## config.mk

```make
export PLATFORM = asap7
export DESIGN_NAME = rgb_frame_writer_flat
export DESIGN_NICKNAME = d
export VERILOG_FILES = /design/src/rtl/rgb_pkg.sv /design/src/rtl/rgb_frame_writer_if.sv /design/src/rtl/rgb_pixel_packer.sv /design/src/rtl/rgb_frame_writer.sv /design/src/flat_wrapper.sv
export SDC_FILE = /design/constraint.sdc
export NUM_CORES = 1
export LEC_CHECK = 0
export BUFFER_PORTS_ARGS = -buffer_cell BUFx3_ASAP7_75t_R
export CAP_MARGIN = 20
export CORE_MARGIN = 1.5
export CORE_UTILIZATION = 56
export CORNER = TC
export DETAILED_ROUTE_END_ITERATION = 6
export PLACE_DENSITY = 0.82
export SLEW_MARGIN = 5
export SYNTH_ARGS = -nofsm -noshare
export SYNTH_HDL_FRONTEND = slang
export SYNTH_SLANG_ARGS = --single-unit
```

## constraint.sdc

```tcl
# times in ps, capacitances in fF
create_clock -name rgbClk -period 320 [get_ports rgbClk]
set_input_delay 16 -clock rgbClk [delete_from_list [all_inputs] [get_ports rgbClk]]
set_output_delay 16 -clock rgbClk [all_outputs]
set_load 2 [all_outputs]
```

## src/rtl/rgb_pkg.sv

```systemverilog
// Shared pixel-format types, packing helpers and frame-size constants.
// Latency: n/a (types and pure functions only).
// Backpressure: n/a.
package rgb_pkg;

    localparam int DEFAULT_IMAGE_W = 80;
    localparam int DEFAULT_IMAGE_H = 48;
    localparam int IMAGE_SIZE      = DEFAULT_IMAGE_W * DEFAULT_IMAGE_H;

    // Output pixel format, selected per frame.
    typedef enum logic {
        PIX_RGB565 = 1'b0,
        PIX_RGB332 = 1'b1
    } pixMode_t;

    // Frame writer control states.
    typedef enum logic {
        WAIT_FRAME = 1'b0,
        ACTIVE     = 1'b1
    } frameState_t;

    // Truncate 8:8:8 to 5:6:5, one pixel per RAM word.
    function automatic logic [15:0] packRgb565(input logic [23:0] pix);
        return {pix[23:19], pix[15:10], pix[7:3]};
    endfunction

    // Truncate 8:8:8 to 3:3:2, two pixels per RAM word.
    function automatic logic [7:0] packRgb332(input logic [23:0] pix);
        return {pix[23:21], pix[15:13], pix[7:6]};
    endfunction

endpackage

```

## src/rtl/rgb_frame_writer_if.sv

```systemverilog
// RAM write bus carried from the frame writer to the frame-buffer memory.
// Latency: n/a (wires only).
// Backpressure: none; the memory must take a write on every strobed cycle.
interface rgb_frame_writer_if #(
    parameter int ADDR_W = 32,
    parameter int DATA_W = 16
);

    logic [ADDR_W-1:0] ramAddr;
    logic [DATA_W-1:0] ramData;
    logic              writeEnable;

    modport master (
        output ramAddr,
        output ramData,
        output writeEnable
    );

    modport slave (
        input ramAddr,
        input ramData,
        input writeEnable
    );

endinterface

```

## src/rtl/rgb_pixel_packer.sv

```systemverilog
// Pairs consecutive RGB332 pixels into one 16-bit word, even pixel in the high byte.
// Latency: combinational word out on the odd pixel; the even byte is held one or more cycles.
// Backpressure: none; a held even byte is dropped when clear is raised.
module rgb_pixel_packer
    import rgb_pkg::*;
(
    input  logic        rgbClk,
    input  logic        nrst,
    input  logic        clear,
    input  logic        pixValid,
    input  logic [23:0] rgb,
    output logic        pairValid,
    output logic [15:0] pairWord
);

    logic       oddPhase;
    logic [7:0] highByte;

    // Track pair phase and hold the even pixel until its partner arrives.
    always_ff @(posedge rgbClk) begin
        if (!nrst || clear) begin
            oddPhase <= 1'b0;
            highByte <= 8'd0;
        end else if (pixValid) begin
            oddPhase <= ~oddPhase;
            if (!oddPhase) begin
                highByte <= packRgb332(rgb);
            end
        end
    end

    assign pairValid = pixValid & oddPhase;
    assign pairWord  = {highByte, packRgb332(rgb)};

endmodule

```

## src/rtl/rgb_frame_writer.sv

```systemverilog
// Writes an RGB video stream into NB_BUFFERS rotating frame buffers as RGB565 or RGB332.
// Latency: write is registered one cycle after its last contributing pixel; frameDone one cycle after the marker.
// Backpressure: none; at most one RAM write per cycle, the memory must always accept it.
module rgb_frame_writer
    import rgb_pkg::*;
#(
    parameter int IMAGE_W        = DEFAULT_IMAGE_W,
    parameter int IMAGE_H        = DEFAULT_IMAGE_H,
    parameter int RAM_ADDR_WIDTH = 32,
    parameter int RAM_DATA_WIDTH = 16,
    parameter int NB_BUFFERS     = 2
) (
    input  logic                      rgbClk,
    input  logic                      nrst,
    input  logic [23:0]               rgb,
    input  logic                      hsync,
    input  logic                      vsync,
    input  logic                      mode,
    rgb_frame_writer_if.master        ramPort,
    output logic                      frameDone,
    output logic [1:0]                frameBuffer,
    output logic                      frameError
);

    localparam int FRAME_PIXELS = IMAGE_W * IMAGE_H;
    localparam int CNT_W        = $clog2(FRAME_PIXELS + 1);
    localparam logic [CNT_W-1:0] FRAME_FULL = CNT_W'(FRAME_PIXELS);

    if (RAM_DATA_WIDTH != 16) begin : gBadDataWidth
        $error("rgb_frame_writer: RAM_DATA_WIDTH must be 16");
    end
    if ((FRAME_PIXELS % 2) != 0) begin : gOddFrame
        $error("rgb_frame_writer: IMAGE_W*IMAGE_H must be even");
    end
    if (NB_BUFFERS < 1 || NB_BUFFERS > 4) begin : gBadBufCount
        $error("rgb_frame_writer: NB_BUFFERS must be 1..4");
    end
    if ($clog2(NB_BUFFERS * FRAME_PIXELS) > RAM_ADDR_WIDTH) begin : gAddrTooNarrow
        $error("rgb_frame_writer: frame buffers do not fit in RAM_ADDR_WIDTH");
    end

    frameState_t             state;
    frameState_t             stateNext;
    pixMode_t                modeLatched;
    logic [CNT_W-1:0]        pixCount;
    logic [CNT_W-1:0]        wordIdx;
    logic                    overflowSeen;
    logic [1:0]              bufIdx;

    logic                    isMarker;
    logic                    isPixel;
    logic                    pixAccept;
    logic                    pixOverflow;
    logic                    frameClose;
    logic                    frameGood;

    logic                    packIn;
    logic                    pairValid;
    logic [15:0]             pairWord;
    logic                    wrValid;
    logic [15:0]             wrData;
    logic [RAM_ADDR_WIDTH-1:0] bufBase;
    logic [RAM_ADDR_WIDTH-1:0] wrAddr;

    // Both syncs high marks a frame boundary; either one alone is plain blanking.
    assign isMarker = hsync & vsync;
    assign isPixel  = ~(hsync | vsync);

    // State register.
    always_ff @(posedge rgbClk) begin
        if (!nrst) begin
            state <= WAIT_FRAME;
        end else begin
            state <= stateNext;
        end
    end

    // Next state and per-cycle decode of the incoming stream.
    always_comb begin
        stateNext   = state;
        pixAccept   = 1'b0;
        pixOverflow = 1'b0;
        frameClose  = 1'b0;
        frameGood   = 1'b0;
        case (state)
            WAIT_FRAME: begin
                if (isMarker) begin
                    stateNext = ACTIVE;
                end
            end
            ACTIVE: begin
                if (isMarker) begin
                    frameClose = 1'b1;
                    // A frame that ran long saturates the count, so the
                    // overflow flag is what tells it apart from a clean one.
                    frameGood  = (pixCount == FRAME_FULL) && !overflowSeen;
                end else if (isPixel) begin
                    if (pixCount == FRAME_FULL) begin
                        pixOverflow = 1'b1;
                    end else begin
                        pixAccept = 1'b1;
                    end
                end
            end
            default: begin
                stateNext = WAIT_FRAME;
            end
        endcase
    end

    // Output format is sampled only at frame boundaries.
    always_ff @(posedge rgbClk) begin
        if (!nrst) begin
            modeLatched <= PIX_RGB565;
        end else if (isMarker) begin
            modeLatched <= pixMode_t'(mode);
        end
    end

    assign packIn = pixAccept && (modeLatched == PIX_RGB332);

    rgb_pixel_packer uPacker (
        .rgbClk    (rgbClk),
        .nrst      (nrst),
        .clear     (isMarker),
        .pixValid  (packIn),
        .rgb       (rgb),
        .pairValid (pairValid),
        .pairWord  (pairWord)
    );

    assign wrValid = (pixAccept && (modeLatched == PIX_RGB565)) || pairValid;
    assign wrData  = (modeLatched == PIX_RGB332) ? pairWord : packRgb565(rgb);
    // Buffer base is in words of one RGB565 frame whatever the mode, so
    // RGB332 frames leave the upper half of their slot untouched.
    assign bufBase = RAM_ADDR_WIDTH'(bufIdx) * RAM_ADDR_WIDTH'(FRAME_PIXELS);
    assign wrAddr  = bufBase + RAM_ADDR_WIDTH'(wordIdx);

    // Pixel and word counters restart at every marker.
    always_ff @(posedge rgbClk) begin
        if (!nrst) begin
            pixCount     <= '0;
            wordIdx      <= '0;
            overflowSeen <= 1'b0;
        end else if (isMarker) begin
            pixCount     <= '0;
            wordIdx      <= '0;
            overflowSeen <= 1'b0;
        end else begin
            if (pixAccept) begin
                pixCount <= pixCount + CNT_W'(1);
            end
            if (wrValid) begin
                wordIdx <= wordIdx + CNT_W'(1);
            end
            if (pixOverflow) begin
                overflowSeen <= 1'b1;
            end
        end
    end

    // Registered RAM write port; address and data hold between writes.
    always_ff @(posedge rgbClk) begin
        if (!nrst) begin
            ramPort.ramAddr     <= '0;
            ramPort.ramData     <= '0;
            ramPort.writeEnable <= 1'b0;
        end else begin
            ramPort.writeEnable <= wrValid;
            if (wrValid) begin
                ramPort.ramAddr <= wrAddr;
                ramPort.ramData <= wrData;
            end
        end
    end

    // Frame completion, buffer rotation and sticky error status.
    always_ff @(posedge rgbClk) begin
        if (!nrst) begin
            frameDone   <= 1'b0;
            frameBuffer <= 2'd0;
            frameError  <= 1'b0;
            bufIdx      <= 2'd0;
        end else begin
            frameDone <= frameGood;
            if (frameGood) begin
                frameBuffer <= bufIdx;
                frameError  <= 1'b0;
                bufIdx      <= (bufIdx == 2'(NB_BUFFERS - 1)) ? 2'd0 : bufIdx + 2'd1;
            end else if (frameClose || pixOverflow) begin
                // Bad frame keeps bufIdx so the next frame overwrites it.
                frameError <= 1'b1;
            end
        end
    end

endmodule

```

## src/flat_wrapper.sv

```systemverilog
// flat-port wrapper written by rule: the top's interface ports become plain ports
module rgb_frame_writer_flat import rgb_pkg::*;
#(
    parameter int IMAGE_W        = DEFAULT_IMAGE_W,
    parameter int IMAGE_H        = DEFAULT_IMAGE_H,
    parameter int RAM_ADDR_WIDTH = 32,
    parameter int RAM_DATA_WIDTH = 16,
    parameter int NB_BUFFERS     = 2
)
  (rgbClk, nrst, rgb, hsync, vsync, mode, frameDone, frameBuffer, frameError, ramPort_ramAddr, ramPort_ramData, ramPort_writeEnable);
  rgb_frame_writer_if #(.ADDR_W(32), .DATA_W(16)) ramPort_i ();
  input  logic rgbClk;
  input  logic nrst;
  input  logic [23:0] rgb;
  input  logic hsync;
  input  logic vsync;
  input  logic mode;
  output logic frameDone;
  output logic [1:0] frameBuffer;
  output logic frameError;
  output wire logic [$bits(ramPort_i.ramAddr)-1:0] ramPort_ramAddr;
  output wire logic [$bits(ramPort_i.ramData)-1:0] ramPort_ramData;
  output wire logic [$bits(ramPort_i.writeEnable)-1:0] ramPort_writeEnable;
  assign ramPort_ramAddr = ramPort_i.ramAddr;
  assign ramPort_ramData = ramPort_i.ramData;
  assign ramPort_writeEnable = ramPort_i.writeEnable;
  rgb_frame_writer #(.IMAGE_W(IMAGE_W), .IMAGE_H(IMAGE_H), .RAM_ADDR_WIDTH(RAM_ADDR_WIDTH), .RAM_DATA_WIDTH(RAM_DATA_WIDTH), .NB_BUFFERS(NB_BUFFERS)) u_core (.rgbClk(rgbClk), .nrst(nrst), .rgb(rgb), .hsync(hsync), .vsync(vsync), .mode(mode), .ramPort(ramPort_i), .frameDone(frameDone), .frameBuffer(frameBuffer), .frameError(frameError));
endmodule
```

Word-level counts from Yosys, hierarchy flattened
Cells that the tools add are included.

Mux-type cells: 15. $mul: 1. Bitwise operators: 6. Equality and inequality tests: 2. $add $sub $neg: 4. Reduce and logical (&&, ||, !) cells: 11.

Operator list (count): $add A12 B1 Y12 const B (2); $mux W16 (1); $add A14 B12 Y15 (1); $mux W1 (13); $eq A12 B12 Y1 const B (1); $mul A2 B4 Y6 const B (1); $reduce_or A2 Y1 (2); $logic_and A1 B1 Y1 (3); $logic_or A1 B1 Y1 (3); $not A1 Y1 (3); $add A2 B1 Y2 const B (1); $and A1 B1 Y1 (2); $eq A2 B1 Y1 const B (1); $logic_not A1 Y1 (2); $mux W2 (1); $reduce_and A2 Y1 (1); $or A1 B1 Y1 (1).

Input bits: 29. Flip-flop bits (word level): 91. Logic and storage cells: 53. Output and inout port bits: 53.

Depth between registers and ports, before layout
Gate-level depths: netlist (run 1).

Depth after elaboration: 8. Depth in mapped cells: 9. Depth with buffers taken out: 6.

Cells and area by module
A second synthesis (run 1) with hierarchy kept.

Cell total of the unflattened synthesis: 436. Area, all modules: 53.946 um^2.

Modules (own cells, without submodules): rgb_frame_writer (times used 1, area each 46.583 um^2, cells an instance 378, seq. area each 18.662 um^2); rgb_pixel_packer (times used 1, area each 7.363 um^2, cells an instance 58, seq. area each 2.624 um^2).

Worst setup path before layout (run 1)
No wires, ideal clock.

Kind: register to register. From: register u_core.state. To: register u_core.pixCount[11]. Data arrival time: 270.6 ps. Slack: 34.4 ps. Path buffers: 1. Data required time: 305.0 ps. Library setup time: 15.0 ps. Cell stages (with the launch flop): 7. Clock period less this slack: 285.6 ps. Cells stage by stage: DFFHQNx1 > OR3x1 > BUFx6f > OR5x1 > OR5x1 > XNOR2x1 > AND2x4.

Word-level cells in the longest chain between the ends: 1.

Ends and longest elaborated chain: from (decl) (line rgb_frame_writer.sv:42) `frameState_t state;`; from (signal assigned) (line rgb_frame_writer.sv:74) `state <= stateNext;`; $mux W1 (line rgb_frame_writer.sv:85) `case (state)`; to (signal assigned) (line rgb_frame_writer.sv:151) `pixCount <= pixCount + CNT_W'(1);`; to (decl) (line rgb_frame_writer.sv:45) `logic [CNT_W-1:0] pixCount;`.

Every way passes these cells. A chain may end at the register's enable or synchronous reset.

Final worst setup path (run 1)
Ends and elaborated chain as after synthesis.

==> results of run 1 <==
==> kinds of logic (layout without fill, tap and decap cells) <==
logic type,Yosys count,count (layout),synth area share
and+or+nand+nor,130,130,0.2309
buffers and inverters,99,160,0.1165
AOI/OAI and AO/OA,93,93,0.2077
DFF,73,73,0.4177
xor gates and xnor gates,7,7,0.02232
adders and majority gates,1,1,0.004006
other,1,18,0.0008584
==> worst max-delay path, stage by stage, from the launching register on <==
cell and delay, ps:
DFFHQNx1 70, OR3x1 45, OR5x1 68, OR5x1 61, XNOR2x1 17, AND2x4 20
==> how the worst max path moves through the flow <==
| stage | start | to | depth (start not counted) |
|---|---|---|---|
| 2_1_floorplan | u_core.state | u_core.pixCount[11] | 6 |
| 3_3_place_gp | u_core.pixCount[2] | u_core.pixCount[11] | 5 |
| 3_5_place_dp | u_core.state | u_core.pixCount[11] | 5 |
| 4_1_cts | u_core.state | u_core.pixCount[11] | 5 |
| 5_1_grt | u_core.state | u_core.pixCount[11] | 5 |
| 6_report | u_core.state | u_core.pixCount[11] | 5 |
==> layout make-up <==
class,count,area share
Tap cell,68,0.03324
Sequential cell,73,0.3568
Inverter,53,0.03886
Clock inverter,2,0.002444
Timing Repair Buffer,91,0.1290
Tie cell,18,0.01320
Clock buffer,14,0.02908
Multi-Input combinational cell,231,0.3974
==> what timing repair did <==
item,CTS,global route
resized for setup,0,0
hold endpoints to repair,25,0
hold buffers,26,0
==> sequential cells by signal (all words and copies together) (netlist names) <==
| signal | count |
|---|---|
| u_core.ramPort.ramData | 16 |
| u_core.ramPort.ramAddr | 14 |
| u_core.pixCount | 12 |
| u_core.wordIdx | 12 |
| u_core.uPacker.highByte | 8 |
| u_core.bufIdx | 2 |
| u_core.frameBuffer | 2 |
| u_core.frameDone | 1 |
| u_core.frameError | 1 |
| u_core.modeLatched | 1 |
| u_core.overflowSeen | 1 |
| u_core.ramPort.writeEnable | 1 |
| u_core.state | 1 |
| u_core.uPacker.oddPhase | 1 |
==> cells in the final DEF (no fill, tap or decap), types with 2 or more instances in the layout <==
master,Yosys,routed
OA211x2,53,53
BUFx2,36,35
AOI21x1,5,5
INVx1,53,53
AO21x1,17,17
AND2x2,13,13
NAND2x1,54,54
XOR2x2,3,3
AND3x1,13,13
OR4x1,7,7
AND4x1,3,3
BUFx10,0,2
NOR2x1,13,13
DFFHQNx1,73,73
TIELOx1,1,18
BUFx6f,2,2
XNOR2x2,3,3
AO211x2,2,2
BUFx4f,0,2
AND5x1,2,2
OR3x1,12,12
BUFx3,8,63
INVx3,0,2
OAI21x1,13,13
OA21x2,2,2
OR5x1,4,4
OR2x2,7,7
==> through the flow <==
stage | hold slack, ps | instances
after floorplan | 31.16 | 421
after global placement | 51.09 | 508
after detailed placement | 50.91 | 508
after CTS | 7.864 | 550
after global routing | 5.648 | 550
final | 9.491 | 550
==> power breakdown <==
group / switching [W] / internal (W) / leakage [nW] / total [W]
clock network: 0.0000954 / 0.0000988 / 2.37 / 0.000194
logic: 0.0000275 / 0.0000277 / 40.2 / 0.0000553
registers: 0.00000341 / 0.000274 / 16.0 / 0.000278
==> metal layers <==
metal,wire length [microns],global-route usage,vias up,part of all wire
M6,0,0,0,0
M2,348,0.1660,1864,0.39
M3,418,0.1349,224,0.46
M7,0,0,-,0
M1,-,-,1454,-
M4,86,0.02203,48,0.096
M5,47,0.03040,0,0.052
==> impl_results.md, run 1 <==
* Status: complete, no violations
* Drt first-iter violations at 95
* Share of post-route cells with drive strength above 1 at 0.4004
* Drt drc at 0
* DR vias/cell at 6.527
* Clock root buffer master: BUFx2
* Routed len/inst at 1.636 microns
* CTS Buf Count at 9
* Count leader, synth: DFFHQNx1
* Global Route Usage Sum at 0.07203
* Fmax at 3399 MHz
* Setup Fix Bufs, Post-CTS at 0
* Area fraction of the dominant cell type after synthesis at 0.4177
* Fillers at 438
* R2R setup slack at 26 ps
* Gr ovfl total at 0
* CTS tree: built
* Worst Path Max Fanout at 6
* PortBufs at 55
* Syn. warnings at 1
* FF-to-FF path depth at 5
* Crit end category: flop
* Core ar. at 87.25 sq um
* Site row count at 34
* Routed WL at 900 microns
* Leak at 58.64 nW
* Ant. Diodes at 0
* Reg-to-reg critical path endpoint: u_core.pixCount[11]
* Final Total Pwr at 0.0005275 W
* Startpoint Class: flop
* Die ar. at 157.2 sq um
* Setup TNS at 0 ps
* First-pass GRT wire length at 1483 microns
* Pre-CTS setup slack at 31.03 ps
* P&R area growth vs syn at 17.08%
* CTS clock-pin slew for the worst setup and hold paths at 37 ps
* Crit Path Category: flop to flop
* Max Cap Violations at 0
* Cell area after layout at 59.66 sq um
* Asr flop ratio synth at 0
* Worst setup margin at 25.78 ps
* Final setup fails at 0
* Drt pass-1 iters at 3
* Endpoint, Worst Hold: u_core.ramPort.ramAddr[12]
* Pwr dens at 8841 nW/um^2
* Actual slew at the worst max-slew pin at 108.0 ps
* Clock Latency Late Sink at 64 ps
* VDD IR-drop max at 3.102 mV
* CP arrival at 345 ps
* Data required, critical path at 371 ps
* Fin nets at 507
* Largest net degree at the start of global routing at 38
* Final worst path period share at 0.9194
* Die height at 12.54 microns
* Hold_sp: nrst
* Initial Utilization at 0.5841
* Post-Route Skew at 6.108 ps
* Most area-hungry cell type in the Yosys netlist: DFFHQNx1
* Final Hold Viols at 0
* Tmin final at 294.2 ps
* CTS H-tree depth at 3
* DRT antenna net count at 0
* Yosys reg bits at 73
* Routed vias at 3590
* Post-synthesis sequential area ratio at 0.4177
* Post-Synthesis Cells at 404
* Final core occ at 0.6838
* Most frequent cells after synthesis: 73 x DFFHQNx1, 54 x NAND2x1, 53 x INVx1, 53 x OA211x2, 36 x BUFx2
* Multi-input gate area in the final layout at 23.71 sq um
* # clock sinks at 73
* Gp weighted congestion at 0.5295
* Max Slew Vio Count at 0
* Ports at 82
* Synth unique cells at 29
* Hold WC Path Type: input port to flop
* Worst Hold Depth at 3
* Post-Syn Area at 50.96 sq um
* Synth top area cells: DFFHQNx1 42%, OA211x2 12%, NAND2x1 9.3%, BUFx2 5.2%, INVx1 4.5%
* Vias in the first global route at 3329
* Post-DP HPWL at 652.8 microns
* Average cell area after synthesis at 0.1261 sq um
* RSZ-0062 raised after global routing: no
* Top FF cell, synth: DFFHQNx1
* Clock Path Buffers at 2
* Sequential Area at 21.29 sq um
* Area after DPL at 55.89 sq um
* Die Span X at 12.54 microns
* R2r startpoint: u_core.state
* Slew headroom at 0.6626
(Power assumes the default switching activity.)
==> inputs of run 2 (changes only) <==
--- a/config.mk
+++ b/config.mk
@@ -11,7 +11,9 @@
 export CORE_UTILIZATION = 56
 export CORNER = TC
 export DETAILED_ROUTE_END_ITERATION = 6
+export GPL_TIMING_DRIVEN = 0
 export PLACE_DENSITY = 0.82
+export RECOVER_POWER = 25
 export SLEW_MARGIN = 5
 export SYNTH_ARGS = -nofsm -noshare
 export SYNTH_HDL_FRONTEND = slang
==> impl_results.md, run 2 (synthesized netlist as in run 1, its figures left out) <==
* CP arrival at 361 ps (+16 ps)
* Data required, critical path at 374 ps (+3 ps)
* # clock sinks at 73 (unchanged)
* Largest Register: u_core.ramPort.ramData
* PortBufs at 55 (unchanged)
* Max Slew Vio Count at 0 (unchanged)
* Clock Latency Late Sink at 65 ps (about the same)
* Leak at 61.48 nW (+4.9%)
* Pwr dens at 8409 nW/um^2 (-4.9%)
* Die ar. at 157.2 sq um (unchanged)
* Largest net degree at the start of global routing at 13 (-66%)
* Routed vias at 3757 (+4.7%)
* M2 Use GR at 0.1735 (+0.007453)
* Most frequent cells in the layout: 90 x BUFx2, 73 x DFFHQNx1, 54 x NAND2x1, 53 x INVx1, 53 x OA211x2
* Final setup fails at 0 (unchanged)
* Gr ovfl total at 0 (unchanged)
* Fillers at 475 (+8.4%)
* Busiest grt layer: M2
* Hold WC Path Type: input port to flop
* Core ar. at 87.25 sq um (unchanged)
* CTS resizes at 0 (unchanged)
* Gp weighted congestion at 0.5641 (+6.5%)
* CTS tree: built
* Slew headroom at 0.7473 (+0.08470)
* Drt drc at 0 (unchanged)
* Setup TNS at 0 ps (unchanged)
* CTS clock-pin slew for the worst setup and hold paths at 40 ps (+3 ps)
* Most common cell after layout, fill and taps aside: BUFx2
* Crit Path Category: flop to flop
* Actual slew at the worst max-slew pin at 80.87 ps (-27.10 ps)
* Max Cap Violations at 0 (unchanged)
* Site row count at 34 (unchanged)
* Status: complete, no violations
* Crit end category: flop
* Final Hold Viols at 0 (unchanged)
* Final worst path period share at 0.9605 (+0.04102)
* Startpoint Class: flop
* Clock Path Buffers at 2 (unchanged)
* VDD IR-drop max at 3.420 mV (+10%)
* Final core occ at 0.7087 (+0.02490)
* Die Span X at 12.54 microns (unchanged)
* Clock root buffer master: BUFx2
* DR vias/cell at 6.411 (-1.8%)
* Biggest regs: u_core.ramPort.ramData (16), u_core.ramPort.ramAddr (14)
* P&R area growth vs syn at 21.35%
* Initial Utilization at 0.5841 (unchanged)
* Post-Route Skew at 6.667 ps (+0.5597 ps)
* Grt M3 use at 0.1465 (+0.01168)
* Drt first-iter violations at 121 (+27%)
* RSZ-0062 raised after global routing: no
* M4 usage at 0.02670 (+0.004666)
* DRT antenna net count at 0 (unchanged)
* CTS Buf Count at 9 (unchanged)
* First-pass GRT wire length at 1550 microns (+4.5%)
* Vias in the first global route at 3426 (+2.9%)
* Die height at 12.54 microns (unchanged)
* Drt pass-1 iters at 4 (+1)
* Tmin final at 307.3 ps (+13.13 ps)
* Routed WL at 975 microns (+8.3%)
* Global Route Usage Sum at 0.07651 (+0.004483)
* Routed len/inst at 1.664 microns (+1.7%)
* Post-DP HPWL at 730.4 microns (+12%)
* Ant. Diodes at 0 (unchanged)
* Fmax at 3254 MHz (-4.3%)
* CTS H-tree depth at 3 (unchanged)
* Fin nets at 543 (+7.1%)
* Max reg flops at 16 (unchanged)
* Ports at 82 (unchanged)
* Worst Path Max Fanout at 9 (+3)
* Share of post-route cells with drive strength above 1 at 0.4402 (+0.03974)
## run 2: cell types whose count changed in the layout (fill, tap and decap cells not counted), sizes merged
cell | previous run | this run
BUF | 105 | 140
INV | 55 | 56
## run 2: final timing paths
check / startpoint / to / depth (start not counted) / slack, ps
setup / recovery: u_core.state / u_core.pixCount[11] / 6 / 13
hold / removal: nrst / u_core.ramPort.ramData[2] / 3 / 6
setup reg to reg: u_core.state / u_core.pixCount[11] / 6 / 13
hold reg to reg: u_core.ramPort.ramAddr[12] / u_core.ramPort.ramAddr[12] / 2 / 64
## run 2: metal layers
metal	routed length, microns	share of wire	vias to the layer above
M4	99	0.10	56
M1	-	-	1525
M6	0	0	0
M5	46	0.047	0
M7	0	0	-
M2	372	0.38	1940
M3	456	0.47	236
## run 2: metrics by stage
| stage | worst slack [ps] | hold WS [ps] | instance area [sq um] | instances | total power, W |
|---|---|---|---|---|---|
| after detailed placement | 15.31 | 51.36 | 58.50 | 544 | 0.0003470 |
| after global placement | 17.41 | 51.12 | 58.50 | 544 | 0.0003466 |
| after CTS | 13.75 | 5.394 | 62.10 | 586 | 0.0005208 |
| after global routing | 2.897 | 2.316 | 61.83 | 586 | 0.0005325 |
| final | 12.65 | 5.962 | 61.83 | 586 | 0.0005200 |
| after floorplan | 34.41 | 31.16 | 51.70 | 421 | 0.0003295 |
## run 2: worst max-delay path, cell delays in order, from the launching register on
cell and delay [ps]:
DFFHQNx1 69, OR3x1 37, BUFx6f 23, OR5x1 65, OR5x1 62, XNOR2x1 18, AND2x4 21
## run 2: final cells by class
class | instances | area [sq um] | area share
buffer | 46 | 3.616 | 0.05848
clock buffer | 13 | 1.487 | 0.02405
clock inverter | 3 | 0.2187 | 0.003537
inverter | 53 | 2.318 | 0.03749
multi-input combinational | 231 | 23.69 | 0.3832
sequential | 73 | 21.29 | 0.3443
tap | 68 | 1.983 | 0.03207
tie | 18 | 0.7873 | 0.01273
timing repair buffer | 81 | 6.444 | 0.1042
## run 2: repair_timing
action / CTS / global route
setup buffers: 0 / 0
hold endpoints to repair: 30 / 0
hold buffers: 26 / 0
## run 2: where the power goes
group | total (W) | switching [W] | internal (W)
sequential | 0.000278 | 0.00000331 | 0.000274
combinational | 0.0000619 | 0.0000297 | 0.0000321
clock | 0.000180 | 0.0000958 | 0.0000845
total | 0.000520 | 0.000129 | 0.000391
==> inputs of run 3 (changes only) <==
--- a/config.mk
+++ b/config.mk
@@ -17,4 +17,6 @@
 export SLEW_MARGIN = 5
 export SYNTH_ARGS = -nofsm -noshare
 export SYNTH_HDL_FRONTEND = slang
+export SYNTH_HIERARCHICAL = 1
+export SYNTH_MINIMUM_KEEP_SIZE = 0
 export SYNTH_SLANG_ARGS = --single-unit
==> impl_results.md, run 3 <==
* Status: complete, but fails checks
* Failing checks: negative setup slack
* Most area-hungry cell type in the Yosys netlist: DFFHQNx1
* Cell area after layout at 66.81 sq um (+8.0%)
* CTS H-tree depth at 3 (unchanged)
* Actual slew at the worst max-slew pin at 81.50 ps (+0.6371 ps)
* Hold WC Path Type: input port to flop
* Slew headroom at 0.7453 (-0.001991)
* M2 Use GR at 0.1844 (+0.01095)
* Die height at 12.81 microns (+2.2%)
* Startpoint Class: flop
* Fin nets at 582 (+7.2%)
* DR vias/cell at 6.472 (+0.95%)
* Share of post-route cells with drive strength above 1 at 0.4847 (+0.04459)
* Clock share of power at 0.347 (about the same)
* CP bufs+invs at 3 (+2)
* Flop pwr share at 0.528 (-0.006)
* Core ar. at 92.36 sq um (+5.9%)
* Asr flop ratio synth at 0 (unchanged)
* Routed vias at 4058 (+8.0%)
* Gp weighted congestion at 0.5696 (+0.98%)
* Post-synthesis sequential area ratio at 0.3946 (-0.02315)
* Die Span X at 12.81 microns (+2.2%)
* Grt M3 use at 0.1591 (+0.01261)
* Crit-path cells: AND4x1, AND4x2, AND2x4, NOR3x2, AND2x4, INVx3, AND4x1, BUFx3, AOI21x1, BUFx6f, AO21x1, OA211x2
* Drt drc at 0 (unchanged)
* Syn. warnings at 34 (+33)
* P&R area growth vs syn at 23.84%
* Sw Pwr at 0.0001294 W (+0.50%)
* Post-route insts no fill at 627 (+7.0%)
* Clock Path Buffers at 2 (unchanged)
* Data required, critical path at 383 ps (+10 ps)
* Most frequent cells in the layout: 81 x BUFx2, 73 x DFFHQNx1, 58 x BUFx3, 57 x INVx1, 48 x OA211x2
* Setup TNS at -1873 ps (-1873 ps)
* Die ar. at 164.2 sq um (+4.4%)
* Max Cap Violations at 0 (unchanged)
* Pre-CTS setup slack at -109.4 ps (-124.7 ps)
* Gr ovfl total at 0 (unchanged)
* DRT antenna net count at 0 (unchanged)
* Most common cell after layout, fill and taps aside: BUFx2
* Initial Utilization at 0.5841 (about the same)
* Routed len/inst at 1.762 microns (+5.9%)
* Count leader, synth: DFFHQNx1
* Post-Route Skew at 6.180 ps (-0.4873 ps)
* Clock Latency Late Sink at 64 ps (about the same)
* CP delay by family, top: simple AND/OR/NAND/NOR gates
* Gate power share at 0.125 (+0.006)
* Average cell area after synthesis at 0.1237 sq um (-1.9%)
* Slowest stage cell, crit path: DFFHQNx1
* Crit Path Category: flop to flop
* Max reg flops at 16 (unchanged)
* Placed Instances at 578 (+6.3%)
* Clock root buffer master: BUFx2
* Final Total Pwr at 0.0005227 W (+0.52%)
* Site row count at 35 (+2.9%)
* CTS tree: built
* Leak at 72.97 nW (+19%)
* CP arrival at 434 ps (+73 ps)
* Final worst path period share at 1.158 (+0.1971)
* Hold_sp: nrst
* Final Hold Viols at 0 (unchanged)
* Post-Syn Area at 53.95 sq um (+5.9%)
* VDD IR-drop max at 3.298 mV (-3.6%)
* Pwr dens at 7824 nW/um^2 (-7.0%)
* Fmax at 2700 MHz (-17%)
* Ant. Diodes at 0 (unchanged)
* Global Route Usage Sum at 0.08130 (+0.004787)
* Yosys reg bits at 73 (unchanged)
* Final setup fails at 43 (+43)
* CTS clock-pin slew for the worst setup and hold paths at 36 ps (-5 ps)
* Drt pass-1 iters at 4 (unchanged)
* Synth top area cells: DFFHQNx1 39%, OA211x2 10%, BUFx2 6.1%, INVx1 4.7%, AND2x2 4.2%
* Ports at 82 (unchanged)
* M4 usage at 0.02346 (-0.003239)
* First-pass GRT wire length at 1770 microns (+14%)
* Top FF cell, synth: DFFHQNx1
* Area fraction of the dominant cell type after synthesis at 0.3946 (-0.02315)
* R2r startpoint: u_core/pixCount[3]
* Tmin final at 370.4 ps (+63.07 ps)
* Max Slew Vio Count at 0 (unchanged)
* Post-Synthesis Cells at 436 (+7.9%)
* Sw Share at 0.2476 (about the same)
* Area after DPL at 62.30 sq um (+6.5%)
* Most frequent cells after synthesis: 73 x DFFHQNx1, 58 x INVx1, 48 x OA211x2
* Synth unique cells at 29 (unchanged)
* Crit end category: flop
* Drt first-iter violations at 128 (+5.8%)
* Max incr delay on CP at 67 ps (-2 ps)
* Biggest regs: u_core/ramPort.ramData (16), u_core/ramPort.ramAddr (14)
* Worst Setup SP: u_core/pixCount[3]
* Fillers at 517 (+8.8%)
* CTS Buf Count at 9 (unchanged)
* PortBufs at 55 (unchanged)
* Routed WL at 1105 microns (+13%)
* Vias in the first global route at 3717 (+8.5%)
* Busiest grt layer: M2
* Largest net degree at the start of global routing at 13 (unchanged)
* # clock sinks at 73 (unchanged)
* Post-DP HPWL at 802 microns (+9.8%)
* RSZ-0062 raised after global routing: yes
* Worst Path Max Fanout at 5 (-4)
* Largest Register: u_core/ramPort.ramData
* Worst setup margin at -50.42 ps (-63.07 ps)
* P_int at 0.0003932 W (+0.52%)
run 3: cell count changes in the layout (fill, tap and decap cells not counted), sizes merged, moves of 3 or more:
cell   previous run  this run
NAND2            54        24
OAI21            13        16
AND3             14        21
AND2             14        27
BUF             140       155
OR2               7        20
OA211            53        48
AO21             17        20
INV              56        61
OR3              12        21
NOR2             13         7
AOI21             5        17
run 3: final cells by class:
type | instances | area (sq um) | share of cell area
Clock inverter | 3 | 0.2187 | 0.003274
Multi-Input combinational cell | 250 | 25.84 | 0.3867
Tie cell | 18 | 0.7873 | 0.01179
Timing Repair Buffer | 90 | 7.538 | 0.1128
Inverter | 58 | 2.566 | 0.03841
Buffer | 52 | 5.045 | 0.07551
Tap cell | 70 | 2.041 | 0.03055
Sequential cell | 73 | 21.29 | 0.3186
Clock buffer | 13 | 1.487 | 0.02226
run 3: metrics by stage:
step | hold slack [ps] | util
global placement | 46.14 | 0.6745
CTS | 2.217 | 0.7155
finish | 6.806 | 0.7233
global route | 0.9875 | 0.7233
detailed placement | 46.64 | 0.6745
floorplan | 18.57 | -
run 3: timing repair:
action / CTS / global route
cloned: 3 / 1
pin swaps: 6 / 14
endpoints found under the hold margin: 12 / 1
hold buffers: 13 / 1
setup buffers: 8 / 10
endpoints found under the setup margin: 43 / 44
resized for setup: 13 / 4
run 3: power groups by stage:
stage,combinational (W),clock (W),sequential [W]
2_1_floorplan,0.0000433,0,0.000288
3_3_place_gp,0.0000597,0,0.000288
3_5_place_dp,0.0000602,0,0.000289
4_1_cts,0.0000643,0.000181,0.000276
5_1_grt,0.0000686,0.000191,0.000276
6_report,0.0000655,0.000181,0.000276
run 3: final timing paths:
kind                                     end  slack, ps  cells past startpoint
setup / recovery           u_core/wordIdx[2]        -50                     12
hold reg to reg   u_core/ramPort.ramAddr[11]         64                      2
hold / removal       u_core/uPacker/oddPhase          7                      4
setup reg to reg           u_core/wordIdx[2]        -50                     12
run 3: kinds of logic after synthesis:
kind of cell | synth area share
compound gates | 0.2154
xor+xnor | 0.02676
simple gates | 0.2259
buf+inv | 0.1327
flops | 0.3946
other cells | 0.0008108
fa+ha+maj | 0.003784
run 3: worst reg2reg max path: stages, from the launching register on:
cell and delay [ps]:
DFFHQNx1 67, AND4x1 34, AND4x2 40, AND2x4 23, NOR3x2 16, AND2x4 23, INVx3 7, AND4x1 32
BUFx3 21, AOI21x1 20, BUFx6f 29, AO21x1 24, OA211x2 35
run 3: metal layers:
metal  up-vias  wire [microns]  share of wire
M7           -               0              0
M5           0              45          0.041
M6           0               0              0
M4          54             102          0.092
M1        1636               -              -
M3         256             529           0.48
M2        2112             428           0.39
